==> config.mk <==
export PLATFORM = ihp-sg13g2
export DESIGN_NAME = pulse_height_analyzer
export DESIGN_NICKNAME = d
export VERILOG_FILES = /design/src/rtl/pulse_height_analyzer.sv
export SDC_FILE = /design/constraint.sdc
export NUM_CORES = 1
export LEC_CHECK = 0
export BUFFER_PORTS_ARGS = -buffer_cell sg13g2_buf_2
export CORE_ASPECT_RATIO = 1.4
export CORE_UTILIZATION = 37
export CTS_CLUSTER_DIAMETER = 50
export DETAILED_ROUTE_END_ITERATION = 8
export PLACE_DENSITY = 0.6
export REMOVE_ABC_BUFFERS = 1
export SYNTH_ARGS = -nofsm -noshare
export SYNTH_HDL_FRONTEND = slang
export SYNTH_SLANG_ARGS = --single-unit
==> constraint.sdc <==
create_clock -name clk -period 3.5 [get_ports clk]
set_input_delay 0.7 -clock clk [delete_from_list [all_inputs] [get_ports clk]]
set_output_delay 0.7 -clock clk [all_outputs]
set_load 0.05 [all_outputs]
==> src/rtl/pulse_height_analyzer.sv <==
// Pulse-height analyzer: peak capture, MAX_LEN abort, DEADTIME holdoff, optional PILEUP_REJECT_EN rejection.
// Latency: ch_valid/ch_index are registered and appear the cycle after the clock edge that samples the end-of-pulse sample.
// Backpressure: a single output register holds its event until ch_ready; events that end while it is occupied are dropped and counted.
module pulse_height_analyzer #(
    parameter int ADC_W    = 14,
    parameter int CH_W     = 10,
    parameter int DEADTIME = 16,
    parameter int MAX_LEN  = 255
) (
    input  logic             clk,
    input  logic             rst,
    input  logic             sample_valid,
    input  logic [ADC_W-1:0] sample,
    input  logic [ADC_W-1:0] threshold,
    output logic             ch_valid,
    input  logic             ch_ready,
    output logic [CH_W-1:0]  ch_index,
    output logic [31:0]      pulse_cnt,
    output logic [31:0]      drop_cnt,
    output logic [31:0]      pileup_cnt
);

    localparam int LEN_W = $clog2(MAX_LEN + 1);
    localparam int HO_W  = $clog2(DEADTIME + 1);
    localparam logic [LEN_W-1:0] LEN_LAST = LEN_W'(MAX_LEN - 1);
    localparam logic [HO_W-1:0]  HO_LAST  = HO_W'(DEADTIME - 1);

    typedef enum logic [1:0] {IDLE, RISE, HOLDOFF} state_t;

    state_t             state_q, state_d;
    logic [ADC_W-1:0]   thr_l;
    logic [ADC_W-1:0]   peak;
    logic [LEN_W-1:0]   len;
    logic [HO_W-1:0]    ho_cnt;

    logic start;
    logic cont;
    logic pulse_end;
    logic rejected;
    logic emit;
    logic reject_ev;
    logic out_free;

    function automatic logic [31:0] sat_inc(input logic [31:0] v);
        return (v == 32'hFFFF_FFFF) ? v : v + 32'd1;
    endfunction

    assign start = (state_q == IDLE) && sample_valid && (sample > threshold);
    assign cont  = (state_q == RISE) && sample_valid && (sample > thr_l);

    always_comb begin
        state_d   = state_q;
        pulse_end = 1'b0;
        case (state_q)
            IDLE: begin
                if (start)
                    state_d = RISE;
            end
            RISE: begin
                if (sample_valid) begin
                    if (sample <= thr_l) begin
                        state_d   = HOLDOFF;
                        pulse_end = 1'b1;
                    end else if (len >= LEN_LAST) begin
                        // Over-long pulse: abandon without emitting anything.
                        state_d = HOLDOFF;
                    end
                end
            end
            HOLDOFF: begin
                if (ho_cnt == HO_LAST)
                    state_d = IDLE;
            end
            default: state_d = IDLE;
        endcase
    end

`ifdef PILEUP_REJECT_EN
    logic [ADC_W-1:0] prev;
    logic             fell;
    logic             pu;

    assign rejected = pu;

    always_ff @(posedge clk) begin
        if (rst) begin
            prev <= '0;
            fell <= 1'b0;
            pu   <= 1'b0;
        end else if (start) begin
            prev <= sample;
            fell <= 1'b0;
            pu   <= 1'b0;
        end else if (cont) begin
            // A rise after the pulse has already started falling marks a second overlapping pulse.
            if (fell && (sample > prev))
                pu <= 1'b1;
            if (sample < prev)
                fell <= 1'b1;
            prev <= sample;
        end
    end

    always_ff @(posedge clk) begin
        if (rst)
            pileup_cnt <= '0;
        else if (reject_ev)
            pileup_cnt <= sat_inc(pileup_cnt);
    end
`else
    assign rejected   = 1'b0;
    assign pileup_cnt = '0;
`endif

    assign emit      = pulse_end && !rejected;
    assign reject_ev = pulse_end && rejected;
    assign out_free  = !ch_valid || ch_ready;

    always_ff @(posedge clk) begin
        if (rst) begin
            state_q <= IDLE;
            thr_l   <= '0;
            peak    <= '0;
            len     <= '0;
            ho_cnt  <= '0;
        end else begin
            state_q <= state_d;
            if (start) begin
                thr_l <= threshold;
                peak  <= sample;
                len   <= LEN_W'(1);
            end else if (cont) begin
                if (sample > peak)
                    peak <= sample;
                len <= len + 1'b1;
            end
            if (state_q == HOLDOFF)
                ho_cnt <= (ho_cnt == HO_LAST) ? '0 : ho_cnt + 1'b1;
        end
    end

    always_ff @(posedge clk) begin
        if (rst) begin
            ch_valid  <= 1'b0;
            ch_index  <= '0;
            pulse_cnt <= '0;
            drop_cnt  <= '0;
        end else begin
            if (emit && out_free) begin
                ch_valid  <= 1'b1;
                ch_index  <= peak[ADC_W-1 -: CH_W];
                pulse_cnt <= sat_inc(pulse_cnt);
            end else begin
                if (ch_valid && ch_ready)
                    ch_valid <= 1'b0;
                if (emit)
                    drop_cnt <= sat_inc(drop_cnt);
            end
        end
    end

endmodule
# Word-level counts from Yosys, hierarchy flattened

Cells that the tools add are included.

Register bits after elaboration: 118
Logic and storage cells: 65

$add $sub $neg: 4
Magnitude comparators: 5
Eq/ne operators: 9
Muxes and demuxes: 17
Bitwise logic cells: 3
Reductions and logical operators: 17

Operators by type and width:

| kind                                                      | number |
|---|---|
| adder 32 x 1 -> 32 bit (second input constant)            | 2 |
| equality test 32 bit (second input constant)              | 2 |
| greater-than comparator 14 bit                            | 3 |
| 2-to-1 mux 14 bit                                         | 3 |
| less-or-equal comparator 14 bit                           | 1 |
| 2-to-1 mux 2 bit                                          | 5 |
| adder 8 x 1 -> 8 bit (second input constant)              | 1 |
| greater-or-equal comparator 8 bit (second input constant) | 1 |
| 2-to-1 mux 1 bit                                          | 7 |
| logical AND 1 bit                                         | 6 |
| inequality test 2 bit (second input constant)             | 3 |
| one-hot mux 2 bit (3 select lines)                        | 1 |
| nonzero test 2 bit                                        | 3 |
| adder 5 x 1 -> 5 bit (second input constant)              | 1 |
| equality test 5 x 4 -> 1 bit (second input constant)      | 1 |
| 2-to-1 mux 5 bit                                          | 1 |
| AND reduction 2 bit                                       | 2 |
| AND reduction 4 bit                                       | 1 |
| inequality test 3 x 1 -> 1 bit (second input constant)    | 1 |
| NOT 1 bit                                                 | 3 |
| AND reduction 3 bit                                       | 1 |
| equality test 2 x 1 -> 1 bit (second input constant)      | 1 |
| equality test 2 bit (second input constant)               | 1 |
| zero test 2 bit                                           | 1 |
| other kinds (3)                                           | 3 |

# Logic depth before layout (Yosys ltp)

Gate-level depths: netlist of the first run.

Depth in word-level cells: 7
Mapped depth: 12
Depth with buffers taken out: 8

# Worst setup path after synthesis of the first run

OpenSTA, ideal clock, no wires.

Path type: in2reg
Start: in sample[4]
End: reg peak[10]
Data arrival time: 1958 ps
Required time: 3374 ps
Slack: 1416 ps
Stages on the path: 11
Buffers on the path: 3
Path through: buf_2 xnor2_1 and3_1 nand4_1 nand4_1 nand3b_1 buf_4 nor4_2 buf_2 o21ai_1 a21oi_1

Word-level cells in the longest chain between the ends: 4
Elaborated cells on any way between the ends: 9
Those cells by class: order compare: 3; mux: 1; reduce/logical: 5

RTL lines:

| what                                                     | line   | RTL |
|---|---|---|
| start, declared                                          | 13     | `input logic [ADC_W-1:0] sample,` |
| greater-than comparator 14 bit, on equally long branches | 48, 49 |  |
| logical AND 1 bit, on equally long branches              | 48, 49 |  |
| nonzero test 2 bit (no source line)                      | -      |  |
| AND reduction 2 bit (no source line)                     | -      |  |
| end signal, assigned                                     | 130    | `peak <= sample;` |
| end signal, assigned                                     | 134    | `peak <= sample;` |
| end, declared                                            | 32     | `logic [ADC_W-1:0] peak;` |

Several ways; a longest one is shown, not always the timed one.
A chain may end at the register's enable or synchronous reset.

# Final worst setup path of the first run

Start: in sample[9]
End: reg drop_cnt[7]

Word-level cells in the longest chain between the ends: 7

RTL lines:

| what                                   | line | RTL |
|---|---|---|
| less-or-equal comparator 14 bit *      | 61   | `if (sample <= thr_l) begin` |
| 2-to-1 mux 1 bit *                     | 61   |  |
| 2-to-1 mux 1 bit *                     | 60   | `if (sample_valid) begin` |
| 2-to-1 mux 1 bit *                     | 54   | `case (state_q)` |
| logical AND 1 bit                      | 149  | `if (emit && out_free) begin` |
| NOT 1 bit (no source line)             | -    |  |
| AND reduction 3 bit (no source line) * | -    |  |
| end signal, assigned                   | 157  | `drop_cnt <= sat_inc(drop_cnt);` |
| end, declared                          | 19   | `output logic [31:0] drop_cnt,` |

Every way passes the cells marked *; elsewhere a longest branch is shown, timed or not.

==> impl_metrics.ini, run 1 <==
[synth]
yosysUniqueCellTypes = 37
syn_area_per_cell_um2 = 14.68
netlist.area_leader.share = 0.4365
synth.area.top_cells = dfrbpq_1 44%, mux2_1 6.2%, nor2_1 5.4%, a21oi_1 4.3%, nand2_1 4.3%
netlist_instances = 902
syn_area_mm2 = 0.01324
ys_seq_area_frac = 0.4365
synth.largest_area_cell = dfrbpq_1
synth-seq-cells = 118
yosysWarnings = 1
ys.flop_type = dfrbpq_1

[job]
maxCapViolCount = 0

[sta]
drv_fanout = 1
max_freq_ghz = 0.4470
tns_ps = 0
finalCritPeriodShare = 0.6392
fin_skew_ps = 7.931
relSlewSlack = 0.8235
worstMarginPinSlew_ps = 442.6
slew_violations = 0
hold_viol = 0
finalCriticalPeriod_ps = 2237
setup_violations = 0
rsz0062_at_grt = no

[global_routing]
first_global_vias = 6435
grt_use_total = 0.07151
grt_pass1_wl_um = 41860
antenna_found_initial = 0
grt_start_max_net_pins = 17
gr-total-overflow = 0

[clock_network]
cts_hold_buf = 0
postCtsSetupRepairBufs = 0
clk_pin_slew_worst_paths_ps = 20
cts_tree = done
cts_root_buf = buf_8
cts_sinks = 118
cts_buffers = 49
clk-insertion-delay-late_ps = 370
cts_max_path_buffers = 3
ctsResizeCount = 0
htree_levels = 5

[worst_setup_path]
crit_path_end_kind = register
critical-path-slowest-cell = nand3_1
crit_path_cell_trace = buf_2 > buf_1 > nand2b_1 > nand3_1 > nor4_1 > nand3_1 > nand3b_1 > buf_1 > nand3_1 > buf_1 > nor4_1 > mux2_1
crit_type = input pin to register
crit_path_start_kind = input pin
arrival_ps = 2490
cpPeakStageDelay_ps = 250
crit_family = simple AND/OR/NAND/NOR gates
crit_fanout = 8
crit_buf_inv = 4
cp.required_ps = 3750

[status]
violations = fanout limit
status = complete, but fails checks

[placed_design]
io_buffers = 106
gp_congestion = 0.5088
dp_hpwl_um = 20380

[floorplan]
die_w_um = 194.9
num_rows = 58
taps = 0
fp.coreArea_mm2 = 0.03494
die_area_mm2 = 0.05045
start_util = 0.3791
io_pins = 139
die_h_um = 258.9

[drt]
drt-initial-drc-count = 393
firstDrtPassIters = 4
vias_per_cell = 5.445
drc = 0
wire_per_inst_um = 22.45
routed_wl_um = 26290
ant_nets = 0
route.vias.total = 6376

[pwr]
pwr-share-seq = 0.468
p_comb_frac = 0.062
p_sw_mw = 0.7210
cellLeakagePower_nw = 1231
power_frac_clock = 0.470
swShare = 0.1789
power_density_mw_per_mm2 = 245.6
ir_worst_vdd_uv = 5686
p_int_mw = 3.308

[finish]
utilization = 0.4696
fin_nets = 1195
syn2layout_area_growth_pct = 23.88
diodes = 0
final_cell_mix = 118 x dfrbpq_1, 118 x tiehi, 106 x buf_2, 99 x nor2_1, 78 x nand2_1
fillers = 2137
drive_above_1_share = 0.1392

[worst_hold_path]
hp-class = register to register
## metal layers
layer	track usage	wire length, um
Metal3	0.1083	11370
Metal4	0.0004476	565
Metal2	0.1871	14350
Metal5	0	0
## final timing paths
path / start / to / slack (ps) / cells past startpoint
setup reg to reg: pulse_cnt[2]$_SDFFE_PP0P_ / pulse_cnt[8]$_SDFFE_PP0P_ / 1360 / 8
setup / recovery: sample[9] / drop_cnt[7]$_SDFFE_PP0P_ / 1260 / 12
hold reg to reg: ho_cnt[4]$_SDFFE_PP0P_ / ho_cnt[4]$_SDFFE_PP0P_ / 280 / 2
hold / removal: ho_cnt[4]$_SDFFE_PP0P_ / ho_cnt[4]$_SDFFE_PP0P_ / 280 / 2
## registers in the layout (all words and copies together) (netlist names)
signal,flops
drop_cnt,32
pulse_cnt,32
peak,14
thr_l,14
ch_index,10
len,8
ho_cnt,5
state_q,2
ch_valid,1
## cells in the mapped netlist (all sizes together) (5+ instances only)
cell type / count
a21oi: 63
a221oi: 8
a22oi: 5
and2: 8
and3: 5
and4: 6
buf: 100
dfrbpq: 118
inv: 50
mux2: 45
nand2: 79
nand2b: 40
nand3: 48
nand3b: 5
nand4: 21
nor2: 99
nor2b: 56
nor3: 18
nor4: 40
o21ai: 36
or3: 12
xnor2: 26
xor2: 5
## tightest hold or removal path: stages, from the launching register on
cell and delay (ps):
dfrbpq_1 180, nand2b_1 40, a21oi_1 30
## stage by stage
| step | std cells | hold WS, ps | setup WS [ps] | cell area [um^2] | total power [mW] |
|---|---|---|---|---|---|
| 2_1_floorplan | 950 | 254.5 | 834.3 | 13480 | 2.056 |
| 3_3_place_gp | 1112 | 269.8 | 911.3 | 14850 | 2.143 |
| 3_5_place_dp | 1112 | 277.2 | 876.2 | 14850 | 2.146 |
| 4_1_cts | 1171 | 285.7 | 1267 | 16410 | 4.057 |
| 5_1_grt | 1171 | 305.1 | 1053 | 16410 | 4.171 |
| 6_report | 1171 | 279.9 | 1263 | 16410 | 4.030 |
## area by class of cell
type	count	area, um^2	share of cell area
flip-flops and latches	118	5781	0.3524
repair buffers	162	1368	0.08339
clock buffers	49	1504	0.09168
inverters	50	274.0	0.01670
clock inverters	10	54.43	0.003318
multi-input cells	632	6336	0.3862
tie cells	150	1089	0.06636
## power by group through the flow
stage                     Sequential [mW]  Combinational (mW)  Clock (mW)
after floorplan                      1.90               0.160           0
after global placement               1.90               0.243           0
after detailed placement             1.90               0.245           0
after CTS                            1.89               0.247        1.92
after global routing                 1.89               0.279        2.00
final                                1.89               0.249        1.89
## logic make-up after synthesis
logic type	Yosys count	synth area share
compound gates	115	0.08356
xor+xnor	31	0.03398
buf+inv	150	0.08399
flops	118	0.4365
mux	45	0.06165
other cells	2	0.001096
simple gates	441	0.2992
Note: power is estimated with default switching activity, not from simulation.
==> inputs of run 2 (changes only) <==
--- a/config.mk
+++ b/config.mk
@@ -5,12 +5,13 @@
 export SDC_FILE = /design/constraint.sdc
 export NUM_CORES = 1
 export LEC_CHECK = 0
+export ABC_AREA = 1
 export BUFFER_PORTS_ARGS = -buffer_cell sg13g2_buf_2
 export CORE_ASPECT_RATIO = 1.4
 export CORE_UTILIZATION = 37
 export CTS_CLUSTER_DIAMETER = 50
 export DETAILED_ROUTE_END_ITERATION = 8
-export PLACE_DENSITY = 0.6
+export PLACE_DENSITY = 0.63
 export REMOVE_ABC_BUFFERS = 1
 export SYNTH_ARGS = -nofsm -noshare
 export SYNTH_HDL_FRONTEND = slang
==> constraint.sdc (replaced) <==
create_clock -name clk -period 1.88 [get_ports clk]
set_input_delay 0.376 -clock clk [delete_from_list [all_inputs] [get_ports clk]]
set_output_delay 0.376 -clock clk [all_outputs]
set_load 0.05 [all_outputs]
==> impl_metrics.ini, run 2 <==
[floorplan]
io_pins = 139
num_rows = 56
die_w_um = 188.5
fp.coreArea_mm2 = 0.03241
start_util = 0.3763
taps = 0
die_h_um = 249.8
die_area_mm2 = 0.04708

[worst_setup_path]
cp.required_ps = 2120
crit_path_end_kind = register
cpPeakStageDelay_ps = 190
crit_family = simple AND/OR/NAND/NOR gates
arrival_ps = 2690
crit_path_start_kind = register
crit_buf_inv = 5
cp_common_cell = nand2_2
critical-path-slowest-cell = dfrbpq_2
crit_path_cell_trace = nand2_2 > nor2b_2 > nand4_1 > nor3_2 > nand4_1 > buf_2 > nor3_2 > nand3_1 > nor2_2 > nand3_1 > nor2b_1 > inv_1 > nor2b_2 > nand2_2 > nor2b_2 > nand2_2 > nand2_2 > buf_8 > buf_2 > buf_8 > nor2_2 > nor2_1 > nor3_1
crit_fanout = 7
crit_type = register to register

[pwr]
swShare = 0.1833
power_frac_clock = 0.465
cellLeakagePower_nw = 972.7
pwr-share-seq = 0.464
ir_worst_vdd_uv = 8402
p_comb_frac = 0.071
p_int_mw = 6.249
p_sw_mw = 1.402
power_density_mw_per_mm2 = 403.0

[synth]
syn_area_mm2 = 0.01220
yosysUniqueCellTypes = 32
netlist_instances = 845
syn_area_per_cell_um2 = 14.44
synth.area.top_cells = dfrbpq_1 47%, nor2_1 5.7%, o21ai_1 5.0%, a21oi_1 4.8%, inv_1 4.6%
synth-seq-cells = 118
ys.flop_type = dfrbpq_1
synth.most_common_cell = dfrbpq_1
synth_commonest_cells = 118 x dfrbpq_1, 104 x inv_1, 95 x nor2_1
yosysWarnings = 1
ys_seq_area_frac = 0.4739
netlist.area_leader.share = 0.4739
synth.largest_area_cell = dfrbpq_1

[placed_design]
io_buffers = 106
pre_cts_slack_ps = -519.3
gp_congestion = 0.5280
dp_hpwl_um = 21030

[sta]
hold_viol = 0
drv_fanout = 1
slew_violations = 0
worstMarginPinSlew_ps = 249.1
finalCritPeriodShare = 1.304
tns_ps = -26550
worst_slack_ps = -571.4
fin_skew_ps = 4.994
rsz0062_at_grt = yes
setup_violations = 81
max_freq_ghz = 0.4079
relSlewSlack = 0.9006
finalCriticalPeriod_ps = 2451
hold_ws_ps = 215.6

[status]
status = complete, but fails checks
violations = fanout limit, setup timing

[drt]
wl_metal4_um = 1428
wl_metal3_um = 11810
firstDrtPassIters = 5
route.vias.total = 7299
wire_per_inst_um = 21.47
drt-initial-drc-count = 391
wl_metal2_um = 17470
vias_per_cell = 5.101
ant_nets = 0
routed_wl_um = 30730
drc = 0

[clock_network]
cts_buffers = 49
cts_root_buf = buf_8
cts_max_path_buffers = 3
cts_tree = done
cts_sinks = 118
htree_levels = 5
cts_hold_buf = 0
clk-insertion-delay-late_ps = 370
clk_pin_slew_worst_paths_ps = 20

[global_routing]
grt_pass1_wl_um = 47540
first_global_vias = 7403
grt_use_total = 0.08628
antenna_found_initial = 0
gr-total-overflow = 0
grt_start_max_net_pins = 17

[finish]
diodes = 0
fin_nets = 1455
layout_commonest_cell = buf_1
drive_above_1_share = 0.3033
syn2layout_area_growth_pct = 55.67
final_cell_mix = 265 x buf_1, 142 x buf_2, 118 x tiehi, 114 x dfrbpq_1, 103 x inv_1
top_regs = drop_cnt (32), pulse_cnt (32)

[worst_hold_path]
hp-class = input pin to register

[job]
maxCapViolCount = 0
==> run 2: changes by cell type in the layout (fill, tap and decap cells not counted), moves of 31 or more <==
cell      before  now
nor2b_1       56    8
buf_1         56  265
nand2_2        1   42
o21ai_1       36   67
nor4_1        36    4
nand2_1       78   47
nor3_2         1   44
nor2_1        99   51
nor2_2         0   61
nand2b_1      40    6
mux2_1        45    0
inv_1         59  103
buf_2        106  142
==> run 2: metal layers <==
metal / global-route usage / vias up / share of wire
Metal4: 0.005947 / 2 / 0.046
Metal1: - / 3871 / -
Metal5: 0 / - / 0.00046
Metal3: 0.1173 / 205 / 0.38
Metal2: 0.2375 / 3221 / 0.57
==> run 2: per-stage QoR <==
| stage | instances | utilization | instance area [um^2] | power [mW] |
|---|---|---|---|---|
| 2_1_floorplan | 930 | - | 12740 | 3.853 |
| 3_5_place_dp | 1239 | 0.4735 | 15350 | 4.058 |
| 6_report | 1431 | 0.5859 | 18990 | 7.653 |
| 5_1_grt | 1431 | 0.5859 | 18990 | 7.901 |
| 4_1_cts | 1436 | 0.5700 | 18480 | 7.653 |
| 3_3_place_gp | 1239 | 0.4735 | 15350 | 4.052 |
==> run 2: power groups by stage <==
| stage | Clock, mW | Sequential, mW | Combinational [mW] |
|---|---|---|---|
| 2_1_floorplan | 0 | 3.57 | 0.278 |
| 3_3_place_gp | 0 | 3.57 | 0.479 |
| 3_5_place_dp | 0 | 3.57 | 0.483 |
| 4_1_cts | 3.59 | 3.55 | 0.511 |
| 5_1_grt | 3.74 | 3.55 | 0.609 |
| 6_report | 3.56 | 3.55 | 0.547 |
==> run 2: worst paths after layout <==
| kind | start | to | slack [ps] | cells past startpoint |
|---|---|---|---|---|
| setup / recovery | pulse_cnt[1]$_SDFFE_PP0P_ | pulse_cnt[20]$_SDFFE_PP0P_ | -570 | 23 |
| hold / removal | threshold[1] | thr_l[1]$_SDFFE_PP0P_ | 220 | 3 |
| setup reg to reg | pulse_cnt[1]$_SDFFE_PP0P_ | pulse_cnt[20]$_SDFFE_PP0P_ | -570 | 23 |
| hold reg to reg | ho_cnt[4]$_SDFFE_PP0P_ | ho_cnt[4]$_SDFFE_PP0P_ | 280 | 1 |
==> run 2: cell families after synthesis <==
family          count (synthesis)  share of synthesized area
compound gates                171                     0.1390
flops                         118                     0.4739
other cells                     2                   0.001190
simple gates                  362                     0.2660
xor+xnor                       25                    0.02975
buf+inv                       167                    0.09014
==> run 2: timing repair <==
item,4_1_cts,5_1_grt
setup endpoints to repair,88,106
pin swaps,51,54
gates resized for setup,110,111
cloned,0,0
setup buffers,162,30
==> run 2: cell type report <==
| type | count | area, um^2 |
|---|---|---|
| Fill cell | 1736 | 13420 |
| Multi-Input combinational cell | 558 | 5857 |
| Sequential cell | 118 | 5788 |
| Timing Repair Buffer | 442 | 4101 |
| Clock buffer | 49 | 1504 |
| Tie cell | 150 | 1089 |
| Inverter | 104 | 596.9 |
| Clock inverter | 10 | 54.43 |
==> run 2: worst register-to-register path, delay by kind of cell (launching register included) <==
kind / cells / stage delay [ps]
DFF: 1 / 190
and+or+nand+nor: 18 / 1660
buffers and inverters: 5 / 480
==> inputs of run 3 (changes only) <==
--- a/config.mk
+++ b/config.mk
@@ -11,6 +11,7 @@
 export CORE_UTILIZATION = 37
 export CTS_CLUSTER_DIAMETER = 50
 export DETAILED_ROUTE_END_ITERATION = 8
+export GPL_TIMING_DRIVEN = 0
 export PLACE_DENSITY = 0.63
 export REMOVE_ABC_BUFFERS = 1
 export SYNTH_ARGS = -nofsm -noshare
==> impl_metrics.ini, run 3 (same netlist as run 2, synthesis figures left out) <==
[status]
status = complete, but fails checks
violations = fanout limit, setup timing

[clock_network]
cts_buffers = 49
htree_levels = 5
cts_tree = done
cts_root_buf = buf_8
cts_max_path_buffers = 3
cts_sinks = 118
clk_pin_slew_worst_paths_ps = 30
clk-insertion-delay-late_ps = 370
cts_hold_buf = 0

[pwr]
power_frac_clock = 0.464
power_density_mw_per_mm2 = 427.7
p_int_mw = 6.257
ir_worst_vdd_uv = 7195
pwr-share-seq = 0.463
p_comb_frac = 0.073
swShare = 0.1834
p_sw_mw = 1.406
cellLeakagePower_nw = 1023

[floorplan]
die_h_um = 249.8
start_util = 0.3763
fp.coreArea_mm2 = 0.03241
die_area_mm2 = 0.04708
io_pins = 139
die_w_um = 188.5
num_rows = 56
taps = 0

[sta]
max_freq_ghz = 0.4120
worstMarginPinSlew_ps = 265.5
slew_violations = 0
finalCriticalPeriod_ps = 2427
finalCritPeriodShare = 1.291
relSlewSlack = 0.8941
rsz0062_at_grt = yes
hold_viol = 0
fin_skew_ps = 9.847
worst_slack_ps = -547.4
tns_ps = -30410
setup_violations = 83
drv_fanout = 1

[drt]
firstDrtPassIters = 4
wire_per_inst_um = 22.30
routed_wl_um = 28570
route.vias.total = 6744
drc = 0
ant_nets = 0
vias_per_cell = 5.265
drt-initial-drc-count = 446

[global_routing]
grt_pass1_wl_um = 42930
first_global_vias = 6544
gr-total-overflow = 0
grt_start_max_net_pins = 17
grt_use_total = 0.07872
antenna_found_initial = 0

[placed_design]
gp_congestion = 0.5232
dp.cells = 1082
io_buffers = 106
dp_hpwl_um = 19570

[finish]
drive_above_1_share = 0.3302
fin_nets = 1305
stdcell_count = 1281
diodes = 0
top_regs = drop_cnt (32), pulse_cnt (32)
syn2layout_area_growth_pct = 46.88
final_cell_mix = 131 x buf_2, 131 x buf_1, 118 x tiehi, 110 x dfrbpq_1, 100 x inv_1

[worst_setup_path]
crit_type = register to register
arrival_ps = 2670
critical-path-slowest-cell = dfrbpq_2
cpPeakStageDelay_ps = 190
crit_path_end_kind = register
crit_path_start_kind = register
cp_common_cell = buf_1
crit_fanout = 3
cp.required_ps = 2120

[worst_hold_path]
hp-class = input pin to register

[job]
maxCapViolCount = 0
run 3: cell count changes in the layout (fill, tap and decap cells not counted), moves of 3 or more:
cell      delta
buf_1      -134
buf_16       +4
buf_2       -11
buf_8        -9
dfrbpq_1     -4
dfrbpq_2     +4
inv_1        -3
nor2_1       +8
nor2_2       -8
nor2b_1      +3
nor2b_2      -3
nor3_1       -3
nor3_2       +3
run 3: per-layer routing:
metal	vias up	wire length, um	GRT usage
Metal4	0	1130	0.004317
Metal1	3581	-	-
Metal3	198	11260	0.1091
Metal5	-	0	0
Metal2	2965	16180	0.2150
run 3: path summary, 6_finish.rpt:
kind                        startpoint                         to  slack [ps]  depth (start not counted)
max          pulse_cnt[0]$_SDFFE_PP0P_  pulse_cnt[9]$_SDFFE_PP0P_        -550                         30
min                       threshold[1]      thr_l[1]$_SDFFE_PP0P_         230                          3
max reg2reg  pulse_cnt[0]$_SDFFE_PP0P_  pulse_cnt[9]$_SDFFE_PP0P_        -550                         30
min reg2reg     ho_cnt[4]$_SDFFE_PP0P_     ho_cnt[4]$_SDFFE_PP0P_         280                          1
run 3: stage by stage:
step	utilization	hold slack (ps)	cell area [um^2]	setup slack, ps	power, mW
5_1_grt	0.5528	206.4	17920	-750.1	7.907
3_3_place_gp	0.4227	273.7	13700	-2342	3.977
3_5_place_dp	0.4330	276.5	14030	-1597	4.001
4_1_cts	0.5336	207.4	17290	-610.5	7.668
6_report	0.5528	232.1	17920	-547.4	7.663
2_1_floorplan	-	257.7	12740	-1512	3.853
run 3: layout make-up:
type,count,area [um^2]
clock buffers,49,1504
fillers,1808,14500
tie cells,150,1089
repair buffers,292,2997
multi-input cells,558,5871
inverters,104,606.0
flip-flops and latches,118,5795
clock inverters,10,54.43
run 3: critical path, delay by kind of cell (launching register included):
kind                   cells  cell delay [ps]
buffers and inverters     22             1480
AND/OR/NAND/NOR            8              630
flip-flops                 1              190
run 3: power groups by stage:
stage | logic (mW) | clock network [mW] | registers [mW]
4_1_cts | 0.524 | 3.60 | 3.55
6_report | 0.561 | 3.55 | 3.55
2_1_floorplan | 0.278 | 0 | 3.57
3_5_place_dp | 0.427 | 0 | 3.57
5_1_grt | 0.615 | 3.74 | 3.56
3_3_place_gp | 0.404 | 0 | 3.57
run 3: what timing repair did:
item | CTS | global route
setup buffers | 144 | 56
endpoints found under the setup margin | 98 | 106
pin swaps | 58 | 61
gates resized for setup | 152 | 95
